<file path="config.mk">
export PLATFORM = ihp-sg13g2
export DESIGN_NAME = fetch_stage
export DESIGN_NICKNAME = d
export VERILOG_FILES = /design/src/rtl/fetch_stage.sv
export SDC_FILE = /design/constraint.sdc
export NUM_CORES = 1
export LEC_CHECK = 0
export ABC_AREA = 1
export BUFFER_PORTS_ARGS = -buffer_cell sg13g2_buf_4
export CORE_MARGIN = 25
export CORE_UTILIZATION = 40
export CTS_CLUSTER_SIZE = 6
export DETAILED_ROUTE_END_ITERATION = 7
export GPL_ROUTABILITY_DRIVEN = 0
export SLEW_MARGIN = 20
export SYNTH_ARGS = -nofsm -noshare
export SYNTH_HDL_FRONTEND = slang
export SYNTH_SLANG_ARGS = --single-unit
</file>
<file path="constraint.sdc">
create_clock -name clk -period 1.9 [get_ports clk]
set_input_delay 0.285 -clock clk [delete_from_list [all_inputs] [get_ports clk]]
set_output_delay 0.285 -clock clk [all_outputs]
set_load 0.01 [all_outputs]
</file>
<file path="src/rtl/fetch_stage.sv">
// Instruction fetch stage: issues 16-bit instruction-memory reads, buffers one
// word while decode is stalled, and flushes cleanly on a taken-branch redirect.
module fetch_stage #(
  parameter logic [15:0] RESET_PC = 16'h0000
) (
  input  logic        clk,
  input  logic        reset_n,
  output logic        imem_read,
  output logic [15:0] imem_address,
  input  logic [15:0] imem_rdata,
  input  logic        imem_resp,
  input  logic        stall,
  input  logic        redirect,
  input  logic [15:0] redirect_pc,
  output logic        if_valid,
  output logic [15:0] if_ir,
  output logic [15:0] if_pc,
  output logic [3:0]  opcode,
  output logic        bit11,
  output logic        bit5,
  output logic        bit4,
  output logic [1:0]  state_dbg
);

  // Handshakes: a memory request is imem_read=1 with imem_address, held stable
  // until the single cycle carrying imem_resp=1, which completes it. An
  // instruction passes to decode on any rising edge with if_valid=1, stall=0.
  typedef enum logic [1:0] {
    FETCH     = 2'd0,
    WAIT_SLOT = 2'd1,
    FLUSH     = 2'd2
  } state_t;

  state_t      state_q, state_d;
  logic [15:0] pc_q, pc_d;
  logic [15:0] req_addr_q, req_addr_d;
  logic [15:0] hold_ir_q, hold_ir_d;
  logic [15:0] hold_pc_q, hold_pc_d;
  logic [15:0] if_ir_q, if_ir_d;
  logic [15:0] if_pc_q, if_pc_d;
  logic        if_valid_q, if_valid_d;
  logic        read_q, read_d;
  logic        consumable;
  logic [15:0] next_addr;

  assign next_addr  = req_addr_q + 16'd2;
  assign consumable = !stall || !if_valid_q;

  always_comb begin
    state_d    = state_q;
    pc_d       = pc_q;
    req_addr_d = req_addr_q;
    hold_ir_d  = hold_ir_q;
    hold_pc_d  = hold_pc_q;
    if_ir_d    = if_ir_q;
    if_pc_d    = if_pc_q;
    // A consumed instruction is never replayed.
    if_valid_d = if_valid_q && stall;
    read_d     = read_q;

    if (redirect) begin
      pc_d       = redirect_pc;
      if_valid_d = 1'b0;
      if_ir_d    = 16'h0000;
      hold_ir_d  = 16'h0000;
      hold_pc_d  = 16'h0000;
      // read_q is only ever set in FETCH or FLUSH, so this is an outstanding read.
      if (read_q && !imem_resp) begin
        state_d = FLUSH;
      end else begin
        state_d    = FETCH;
        read_d     = 1'b1;
        req_addr_d = redirect_pc;
      end
    end else begin
      case (state_q)
        FETCH: begin
          if (!read_q) begin
            read_d     = 1'b1;
            req_addr_d = pc_q;
          end else if (imem_resp) begin
            pc_d = next_addr;
            if (consumable) begin
              if_ir_d    = imem_rdata;
              if_pc_d    = next_addr;
              if_valid_d = 1'b1;
              req_addr_d = next_addr;
            end else begin
              hold_ir_d = imem_rdata;
              hold_pc_d = next_addr;
              read_d    = 1'b0;
              state_d   = WAIT_SLOT;
            end
          end
        end
        WAIT_SLOT: begin
          if (!stall) begin
            if_ir_d    = hold_ir_q;
            if_pc_d    = hold_pc_q;
            if_valid_d = 1'b1;
            read_d     = 1'b1;
            req_addr_d = pc_q;
            state_d    = FETCH;
          end
        end
        FLUSH: begin
          if (imem_resp) begin
            read_d     = 1'b1;
            req_addr_d = pc_q;
            state_d    = FETCH;
          end
        end
        default: begin
          state_d = FETCH;
          read_d  = 1'b0;
        end
      endcase
    end
  end

  always_ff @(posedge clk or negedge reset_n) begin
    if (!reset_n) begin
      state_q    <= FETCH;
      pc_q       <= RESET_PC;
      req_addr_q <= RESET_PC;
      hold_ir_q  <= 16'h0000;
      hold_pc_q  <= 16'h0000;
      if_ir_q    <= 16'h0000;
      if_pc_q    <= 16'h0000;
      if_valid_q <= 1'b0;
      read_q     <= 1'b0;
    end else begin
      state_q    <= state_d;
      pc_q       <= pc_d;
      req_addr_q <= req_addr_d;
      hold_ir_q  <= hold_ir_d;
      hold_pc_q  <= hold_pc_d;
      if_ir_q    <= if_ir_d;
      if_pc_q    <= if_pc_d;
      if_valid_q <= if_valid_d;
      read_q     <= read_d;
    end
  end

  assign imem_read    = read_q;
  assign imem_address = req_addr_q;
  assign if_valid     = if_valid_q;
  assign if_ir        = if_ir_q;
  assign if_pc        = if_pc_q;
  assign opcode       = if_ir_q[15:12];
  assign bit11        = if_ir_q[11];
  assign bit5         = if_ir_q[5];
  assign bit4         = if_ir_q[4];
  assign state_dbg    = state_q;

endmodule
</file>
==> results of run 1 <==
[sequential cells by signal, summed over array words and instances (netlist names)]
signal	flops
imem_address	16
if_pc	16
pc_q	16
hold_ir_q	16
if_valid	1
imem_read	1
hold_pc_q	16
if_ir	16
state_dbg	2
[cell type report]
type	instances	area, µm²	area share (%)
clock inverters	12	65.3	0.573
clock buffers	17	749	6.57
repair buffers	176	1980	17.4
multi-input cells	366	3310	29.0
inverters	73	399	3.50
flip-flops and latches	100	4900	43.0
[placed cells by master, fill, tap and decap left out, types with 3 or more instances in the layout]
| master | count |
|---|---|
| nand2_2 | 4 |
| a22oi_1 | 33 |
| dfrbpq_1 | 100 |
| buf_2 | 3 |
| xnor2_1 | 7 |
| buf_1 | 77 |
| a21o_1 | 4 |
| buf_16 | 16 |
| nor2b_1 | 5 |
| nand2b_1 | 19 |
| inv_1 | 84 |
| nor2_1 | 39 |
| nor3_2 | 3 |
| a21oi_1 | 78 |
| nand2_1 | 61 |
| buf_4 | 96 |
| nand3_1 | 25 |
| o21ai_1 | 81 |
[worst max-delay path, cell delays in order (launching register included)]
cell      delay [ns]
dfrbpq_1        0.25
nand2_2         0.11
nor3_2          0.12
nand4_1         0.18
nor3_2          0.18
nand3_1         0.19
buf_1           0.12
nor2_1          0.08
xnor2_1         0.19
nand2_1         0.12
a22oi_1         0.08
[stage by stage]
stage                     util (%)  instance area (µm²)  worst slack, ns  total power (µW)
final                         52.0                11400            0.145              8510
after global routing          52.0                11400          -0.0128              8950
after CTS                     52.0                11400            0.172              8560
after detailed placement      48.2                10600            0.178              6640
after global placement        48.2                10600            0.319              6600
after floorplan                  -                 8930            0.324              5420
[metal layers]
| layer | global-route usage [%] | vias up |
|---|---|---|
| Metal2 | 15.2 | 2020 |
| Metal5 | 0 | - |
| Metal1 | - | 2337 |
| Metal4 | 0 | 2 |
| Metal3 | 11.1 | 61 |
[power breakdown]
part	switching, µW	internal (µW)
clock network	624	1280
registers	314	3840
logic	1360	1090
total	2300	6200
[what timing repair did]
| item | 4_1_cts | 5_1_grt |
|---|---|---|
| gates resized for setup | 0 | 0 |
| endpoints found under the setup margin | 0 | 4 |
| setup buffers | 0 | 1 |
[worst max-delay path by stage]
stage                          from          endpoint  slack [ns]  cells past startpoint
floorplan           imem_address[1]  imem_address[14]        0.32                      9
global placement    imem_address[1]         if_pc[14]        0.32                      9
detailed placement  imem_address[1]          pc_q[14]        0.18                      9
CTS                 imem_address[1]     hold_pc_q[14]        0.17                      9
global route        imem_address[1]          pc_q[13]       -0.01                     10
finish              imem_address[1]          pc_q[13]        0.15                     10
[cells by family after synthesis]
group / synth area share (%)
buffers and inverters: 8.01
xor gates and xnor gates: 1.46
muxes: 0.203
DFF: 54.9
AOI/OAI and AO/OA: 21.1
and+or+nand+nor: 14.4
==> impl_metrics.csv, run 1 <==
group,metric,value,unit
outcome,outcome,"finished, violations left",
outcome,violations,"max-fanout violations",
sta,finalCriticalPeriod,1.75,ns
grt,grt_remaining_overflow,0,
sta,hold_viol,0,
cells_and_area,syn_to_final_growth,27.8,%
floorplanning,dieArea,39800,µm²
route,wl_per_cell,25.2,µm
synth,yosysTopAreaCell,"dfrbpq_1",
power,ir_drop,15900,µV
clock_network,cts_root_buffer,"buf_8",
floorplanning,core-area,21900,µm²
sta,slew-limit-headroom,84.0,%
sta,fin_hold_ws,0.166,ns
grt,grt_max_degree,17,
synth,yosysMostFrequentCell,"dfrbpq_1",
route,drtPass1Iterations,4,
cells_and_area,final_cells,744,
floorplanning,rows,39,
grt,grt_use_total,6.47,%
clock_network,clockBufferDepth,2,
route,ant_nets,0,
floorplanning,n_tap_cell,0,
setup_path,r2r_cells,10,
floorplanning,io_pins,96,
clock_network,clkTransAtPathRegs,0.03,ns
route,num_vias,4420,
synth,synth_cell_type_count,22,
sta,skew,0.00430,ns
route,totalWireLength,18800,µm
grt,grt_pass1_vias,4599,
cells_and_area,diodes,0,
synth,synth_fp_nets,619,
power,power.density,746,nW/µm²
clock_network,cts_hold_buf,0,
setup_path,regToRegStartpoint,"imem_address[1]",
sta,fmax,0.570,GHz
placed_design,placedCellCount,714,
setup_path,critical_path_class,"reg2reg",
setup_path,crit_arrival,1.92,ns
placed_design,dpl.hpwl,15300,µm
setup_path,reg2reg_slack,0.15,ns
hold_path,min_path_type,"in2reg",
clock_network,cts_made_buffers,17,
clock_network,cts_tree,"done",
setup_path,r2r_end,"pc_q[13]",
clock_network,cts.sinks,100,
setup_path,crit_path_end_kind,"flip-flop",
clock_network,htree_levels,4,
sta,period_share,92.4,%
route,drtIter0Drc,215,
sta,setup_tns,0,ns
hold_path,whs_endpoint,"hold_ir_q[15]",
sta,finalSetupViolations,0,
clock_network,insertion_delay,0.29,ns
hold_path,min_path_cells,3,
synth,netlist.area_leader.share,54.9,%
synth,ys_warn_count,1,
cells_and_area,drive_gt1_share,16.7,%
grt,antenna_found_initial,0,
sta,drv_fanout,1,
job,max_cap_violations,0,
route,wl_metal3,8960,µm
synth,syn-instance-count,582,
synth,synth_area,8930,µm²
synth,synth_area_per_cell,15.3,µm²
route,highest_layer,"Metal5",
power,power.leakage,0.740,µW
cells_and_area,num-nets-final,771,
synth,yosys-top-cells-count,"dfrbpq_1 (100), o21ai_1 (81), a21oi_1 (78), inv_1 (72), nand2_1 (61)",
setup_path,cp_data_required_time,2.06,ns
route,drc,0,
floorplanning,dieWidth,199,µm
synth,synth-seq-cells,100,
synth,yosys-top-cells-area,"dfrbpq_1 (55%), o21ai_1 (8.2%), a21oi_1 (7.9%)",
floorplanning,start_util,40.7,%
sta,tightestPinTransition,0.402,ns
hold_path,hold_path.startpoint,"imem_rdata[15]",
route,metal4_length,194,µm
setup_path,critPathMaxFanout,6,
placed_design,port_buffers,95,
synth,seq_area_frac_synth,54.9,%
synth,synthFlopType,"dfrbpq_1",
sta,slew_viol_final,0,
route,wirelength_metal2,9620,µm
grt,grt_first_pass_wirelength,29600,µm
floorplanning,fp.dieH,199,µm
cells_and_area,fillers,1226,
route,vias_per_cell,5.94,
setup_path,worstSetupStartpointType,"flip-flop",
No activity file was read; power rests on OpenSTA's default activity.
==> run 2: changes to the inputs <==
--- a/config.mk
+++ b/config.mk
@@ -5,13 +5,15 @@
 export SDC_FILE = /design/constraint.sdc
 export NUM_CORES = 1
 export LEC_CHECK = 0
-export ABC_AREA = 1
+export ABC_AREA = 0
 export BUFFER_PORTS_ARGS = -buffer_cell sg13g2_buf_4
+export CAP_MARGIN = 20
 export CORE_MARGIN = 25
 export CORE_UTILIZATION = 40
 export CTS_CLUSTER_SIZE = 6
 export DETAILED_ROUTE_END_ITERATION = 7
 export GPL_ROUTABILITY_DRIVEN = 0
+export GPL_TIMING_DRIVEN = 0
 export SLEW_MARGIN = 20
 export SYNTH_ARGS = -nofsm -noshare
 export SYNTH_HDL_FRONTEND = slang
==> impl_metrics.csv, run 2 <==
group,metric,value,unit
synth,seq_area_frac_synth,49.9,%
sta,slew-limit-headroom,85.4,%
placed_design,dpl.hpwl,20000,µm
route,metal4_length,1130,µm
synth,synthFlopType,"dfrbpq_1",
cells_and_area,drive_gt1_share,17.7,%
sta,finalCriticalPeriod,1.73,ns
floorplanning,rows,41,
cells_and_area,final_cell_mix,"dfrbpq_1 (100), buf_4 (96), buf_1 (95), nand2_1 (81), nor2_1 (79)",
route,wl_metal3,11900,µm
cells_and_area,fin_util,51.3,%
cells_and_area,syn_to_final_growth,26.3,%
synth,synth_xor_area_share,1.92,%
sta,slew_viol_final,0,
floorplanning,dieWidth,207,µm
route,ant_nets,0,
synth,synth_area,9810,µm²
floorplanning,start_util,40.6,%
synth,yosys-top-cells-count,"dfrbpq_1 (100), nand2_1 (82), nor2_1 (79), o21ai_1 (70), a21oi_1 (57)",
sta,hold_viol,0,
cells_and_area,final_cells,810,
synth,yosys-top-cells-area,"dfrbpq_1 (50%), o21ai_1 (6.5%), nand2_1 (6.1%)",
sta,finalSetupViolations,0,
setup_path,worstSetupStartpointType,"flip-flop",
clock_network,cts_tree,"done",
power,power.leakage,0.815,µW
floorplanning,core-area,24200,µm²
outcome,outcome,"finished, violations left",
route,drtPass1Iterations,5,
hold_path,min_path_type,"in2reg",
grt,grt_max_degree,17,
synth,synth-compound-area-share,14.2,%
route,num_vias,5196,
route,drc,0,
synth,synth_cell_type_count,32,
clock_network,cts_hold_buf,0,
sta,rsz0062_at_grt,"no",
grt,antenna_found_initial,0,
sta,setup_tns,0,ns
setup_path,cp_data_required_time,2.06,ns
grt,grt_first_pass_wirelength,37800,µm
hold_path,min_path_cells,3,
cells_and_area,diodes,0,
setup_path,crit_path_end_kind,"flip-flop",
sta,tightestPinTransition,0.365,ns
synth,ys_warn_count,1,
setup_path,critical_path_class,"reg2reg",
synth,yosysMostFrequentCell,"dfrbpq_1",
grt,grt_use_total,7.94,%
synth,synthMuxAreaShare,4.46,%
power,power.density,508,nW/µm²
route,vias_per_cell,6.41,
clock_network,cts.sinks,100,
clock_network,clockBufferDepth,2,
job,max_cap_violations,0,
sta,period_share,91.1,%
floorplanning,io_pins,96,
sta,skew,0.00338,ns
clock_network,clkTransAtPathRegs,0.03,ns
floorplanning,dieArea,42700,µm²
clock_network,cts_root_buffer,"buf_8",
setup_path,critPathMaxFanout,8,
grt,grt_pass1_vias,5314,
synth,synth-simple-area-share,22.8,%
synth,syn-instance-count,630,
synth,synth-seq-cells,100,
sta,drv_fanout,1,
outcome,violations,"max-fanout violations",
synth,synth_fp_nets,667,
placed_design,port_buffers,92,
synth,yosysTopAreaCell,"dfrbpq_1",
grt,grt_remaining_overflow,0,
route,totalWireLength,25000,µm
setup_path,crit_arrival,1.89,ns
cells_and_area,num-nets-final,837,
floorplanning,fp.dieH,207,µm
power,ir_drop,14300,µV
cells_and_area,layout_commonest_cell,"dfrbpq_1",
route,wirelength_metal2,12000,µm
route,drtIter0Drc,343,
sta,fin_hold_ws,0.158,ns
floorplanning,n_tap_cell,0,
sta,fmax,0.578,GHz
synth,synth_comb_area_leader,"simple AND/OR/NAND/NOR gates",
clock_network,htree_levels,4,
synth,synth_area_per_cell,15.6,µm²
clock_network,insertion_delay,0.30,ns
synth,netlist.area_leader.share,49.9,%
setup_path,r2r_cells,8,
placed_design,placedCellCount,781,
route,wl_per_cell,30.9,µm
clock_network,cts_made_buffers,17,
-- run 2: changes by cell type in the layout (fill, tap and decap cells not counted), sizes merged, moves of 16 or more --
cell / change
nor2: +41
mux2: +23
a22oi: -20
a21oi: -21
nand3: -16
nand2: +18
inv: -58
nor3: +25
buf: +39
-- run 2: routing by layer --
| layer | part of all wire [%] | GRT usage [%] | vias to the layer above |
|---|---|---|---|
| Metal4 | 4.5 | 0.229 | 4 |
| Metal5 | 0.028 | 0 | - |
| Metal3 | 48 | 13.3 | 172 |
| Metal1 | - | - | 2562 |
| Metal2 | 48 | 18.8 | 2458 |
-- run 2: path summary, 6_finish.rpt --
path                                  to            start  slack [ns]
hold / removal             hold_ir_q[12]   imem_rdata[12]        0.16
setup reg to reg               if_pc[11]  imem_address[1]        0.17
hold reg to reg                 if_pc[3]         if_pc[3]        0.28
min in group asynchronous        pc_q[8]          reset_n        0.46
max in group asynchronous      if_pc[11]          reset_n        0.76
setup / recovery               if_pc[11]  imem_address[1]        0.17
-- run 2: report_power, final --
group          switching [µW]  internal [µW]
combinational             562            500
clock                     654           1280
sequential                124           3170
-- run 2: timing repair --
item,4_1_cts,5_1_grt
resized for setup,0,2
hold endpoints to repair,0,0
setup buffers,0,0
endpoints found under the setup margin,0,6
-- run 2: cell type report --
| cell class | instances | area, µm² |
|---|---|---|
| fill | 1398 | 11800 |
| sequential | 100 | 4900 |
| multi-input combinational | 451 | 4270 |
| timing repair buffer | 151 | 1770 |
| clock buffer | 17 | 749 |
| buffer | 64 | 564 |
| inverter | 15 | 81.6 |
| clock inverter | 12 | 65.3 |
-- run 2: cells by family (layout without fill, tap and decap cells) --
group | count (synthesis) | in the layout
muxes | 24 | 24
xor gates and xnor gates | 13 | 13
AOI/OAI and AO/OA | 148 | 148
buffers and inverters | 79 | 259
and+or+nand+nor | 266 | 266
DFF | 100 | 100
-- run 2: worst max-delay path, stage by stage (launching register included) --
cell,delay [ns]
dfrbpq_1,0.20
buf_8,0.09
buf_1,0.18
and4_1,0.19
buf_2,0.12
nand4_1,0.24
xnor2_1,0.28
a21oi_1,0.17
o21ai_1,0.13
-- run 2: per-stage QoR --
| step | total power [µW] | area (µm²) | worst slack, ns |
|---|---|---|---|
| floorplan | 3810 | 9810 | 0.726 |
| global placement | 4320 | 11100 | 0.431 |
| detailed placement | 4380 | 11600 | 0.0822 |
| CTS | 6320 | 12400 | 0.0923 |
| global route | 6510 | 12400 | 0.0574 |
| finish | 6290 | 12400 | 0.168 |
==> run 3: changes to the inputs <==
--- a/config.mk
+++ b/config.mk
@@ -9,11 +9,12 @@
 export BUFFER_PORTS_ARGS = -buffer_cell sg13g2_buf_4
 export CAP_MARGIN = 20
 export CORE_MARGIN = 25
-export CORE_UTILIZATION = 40
+export CORE_UTILIZATION = 55
 export CTS_CLUSTER_SIZE = 6
 export DETAILED_ROUTE_END_ITERATION = 7
 export GPL_ROUTABILITY_DRIVEN = 0
 export GPL_TIMING_DRIVEN = 0
+export PLACE_DENSITY = 0.8
 export SLEW_MARGIN = 20
 export SYNTH_ARGS = -nofsm -noshare
 export SYNTH_HDL_FRONTEND = slang
==> impl_metrics.csv, run 3 (synthesis gave the netlist of run 2 again) <==
group,metric,value,unit
setup_path,worstSetupStartpointType,"flip-flop",
grt,grt_remaining_overflow,0,
cells_and_area,fin_util,70.4,%
clock_network,htree_levels,4,
setup_path,r2r_cells,11,
outcome,violations,"max-fanout violations",
route,drtPass1Iterations,4,
outcome,outcome,"finished, violations left",
route,drtIter0Drc,390,
cells_and_area,multi_input_area,4270,µm²
sta,finalCriticalPeriod,1.78,ns
sta,setup_tns,0,ns
route,vias_per_cell,6.63,
route,wl_per_cell,30.6,µm
sta,tightestPinTransition,0.337,ns
route,num_vias,5360,
clock_network,post-cts-setup-buffers,0,
floorplanning,core-area,17100,µm²
sta,hold_viol,0,
cells_and_area,layout_commonest_cell,"dfrbpq_1",
floorplanning,start_util,57.4,%
setup_path,critical_path_class,"reg2reg",
power,power.density,461,nW/µm²
clock_network,cts.sinks,100,
cells_and_area,num-nets-final,836,
route,ant_nets,0,
setup_path,r2r_end,"imem_address[9]",
power,ir_drop,4440,µV
sta,finalSetupViolations,0,
floorplanning,fp.dieH,184,µm
floorplanning,n_tap_cell,0,
route,drc,0,
clock_network,cts_root_buffer,"buf_4",
setup_path,critPathMaxFanout,8,
clock_network,cts_tree,"done",
hold_path,hold_path.startpoint,"imem_rdata[13]",
setup_path,crit_path_end_kind,"flip-flop",
cells_and_area,seq_area,4900,µm²
sta,slew-limit-headroom,86.5,%
clock_network,insertion_delay,0.34,ns
sta,rsz0062_at_grt,"no",
sta,drv_fanout,1,
floorplanning,dieWidth,184,µm
power,power.leakage,0.397,µW
sta,slew_viol_final,0,
grt,grt_first_pass_wirelength,37800,µm
clock_network,cts_resized,0,
route,metal4_length,1880,µm
cells_and_area,fillers,814,
placed_design,dpl.hpwl,19800,µm
grt,grt_use_total,9.91,%
hold_path,whs_endpoint,"hold_ir_q[13]",
clock_network,cts_made_buffers,17,
hold_path,min_path_type,"in2reg",
setup_path,reg2reg_slack,0.12,ns
setup_path,crit_arrival,1.99,ns
grt,grt_max_degree,17,
job,max_cap_violations,0,
grt,antenna_found_initial,0,
hold_path,min_path_cells,3,
cells_and_area,diodes,0,
route,totalWireLength,24800,µm
setup_path,cp_data_required_time,2.11,ns
route,wirelength_metal2,12100,µm
sta,fmax,0.561,GHz
floorplanning,dieArea,33700,µm²
setup_path,regToRegStartpoint,"state_dbg[1]",
route,wl_metal3,10700,µm
cells_and_area,final_cell_mix,"dfrbpq_1 (100), buf_4 (97), buf_1 (94), nand2_1 (81), nor2_1 (79)",
sta,skew,0.00564,ns
clock_network,cts_hold_buf,0,
cells_and_area,drive_gt1_share,17.7,%
clock_network,clockBufferDepth,2,
floorplanning,io_pins,96,
placed_design,port_buffers,92,
sta,period_share,93.8,%
floorplanning,rows,34,
cells_and_area,syn_to_final_growth,22.6,%
clock_network,clkTransAtPathRegs,0.04,ns
grt,grt_pass1_vias,5315,
-- run 3: cell count changes in the layout (fill, tap and decap cells not counted) --
cell | previous run | this run
buf_16 | 16 | 0
buf_4 | 96 | 97
buf_1 | 95 | 94
buf_8 | 3 | 18
-- run 3: worst max-delay path by stage --
stage / slack (ns) / from / cells past startpoint / end
floorplan: 0.73 / stall / 7 / imem_address[2]
global placement: 0.45 / redirect / 5 / hold_pc_q[2]
finish: 0.12 / state_dbg[1] / 11 / imem_address[9]
detailed placement: 0.09 / state_dbg[1] / 11 / imem_address[9]
CTS: 0.07 / state_dbg[1] / 11 / imem_address[9]
global route: 0.009 / state_dbg[1] / 11 / imem_address[9]
-- run 3: per-stage QoR --
step           hold slack (ns)  setup WS (ns)  std cells  cell area, µm²  total power, µW
5_1_grt                 0.0984        0.00900        809           12000             5760
6_report                 0.122          0.118        809           12000             5550
4_1_cts                  0.103         0.0691        809           12000             5560
2_1_floorplan            0.277          0.726        630            9810             3810
3_5_place_dp             0.278         0.0853        780           11600             4370
3_3_place_gp             0.277          0.450        722           11100             4300
-- run 3: routing by layer --
metal	global-route usage (%)	part of all wire [%]
Metal2	24.9	49
Metal4	0.531	7.6
Metal3	15.3	43
Metal5	0	0.44
-- run 3: area by class of cell --
cell class              instances  share of cell area (%)
clock buffers                  17                    3.26
multi-input cells             451                    35.5
clock inverters                12                   0.543
repair buffers                150                    14.6
plain buffers                  64                    4.69
flip-flops and latches        100                    40.7
inverters                      15                   0.679
-- run 3: critical path: stages, from the launching register on --
cell,delay [ns]
dfrbpq_1,0.20
buf_4,0.10
buf_1,0.17
xnor2_1,0.13
buf_2,0.10
buf_1,0.19
nand2_2,0.18
buf_4,0.13
buf_1,0.18
a21oi_1,0.12
o21ai_1,0.06
a22oi_1,0.08
-- run 3: power breakdown --
group	internal [µW]	total, µW	switching (µW)
clock	655	1200	545
sequential	3160	3280	118
combinational	500	1060	564
total	4320	5550	1230
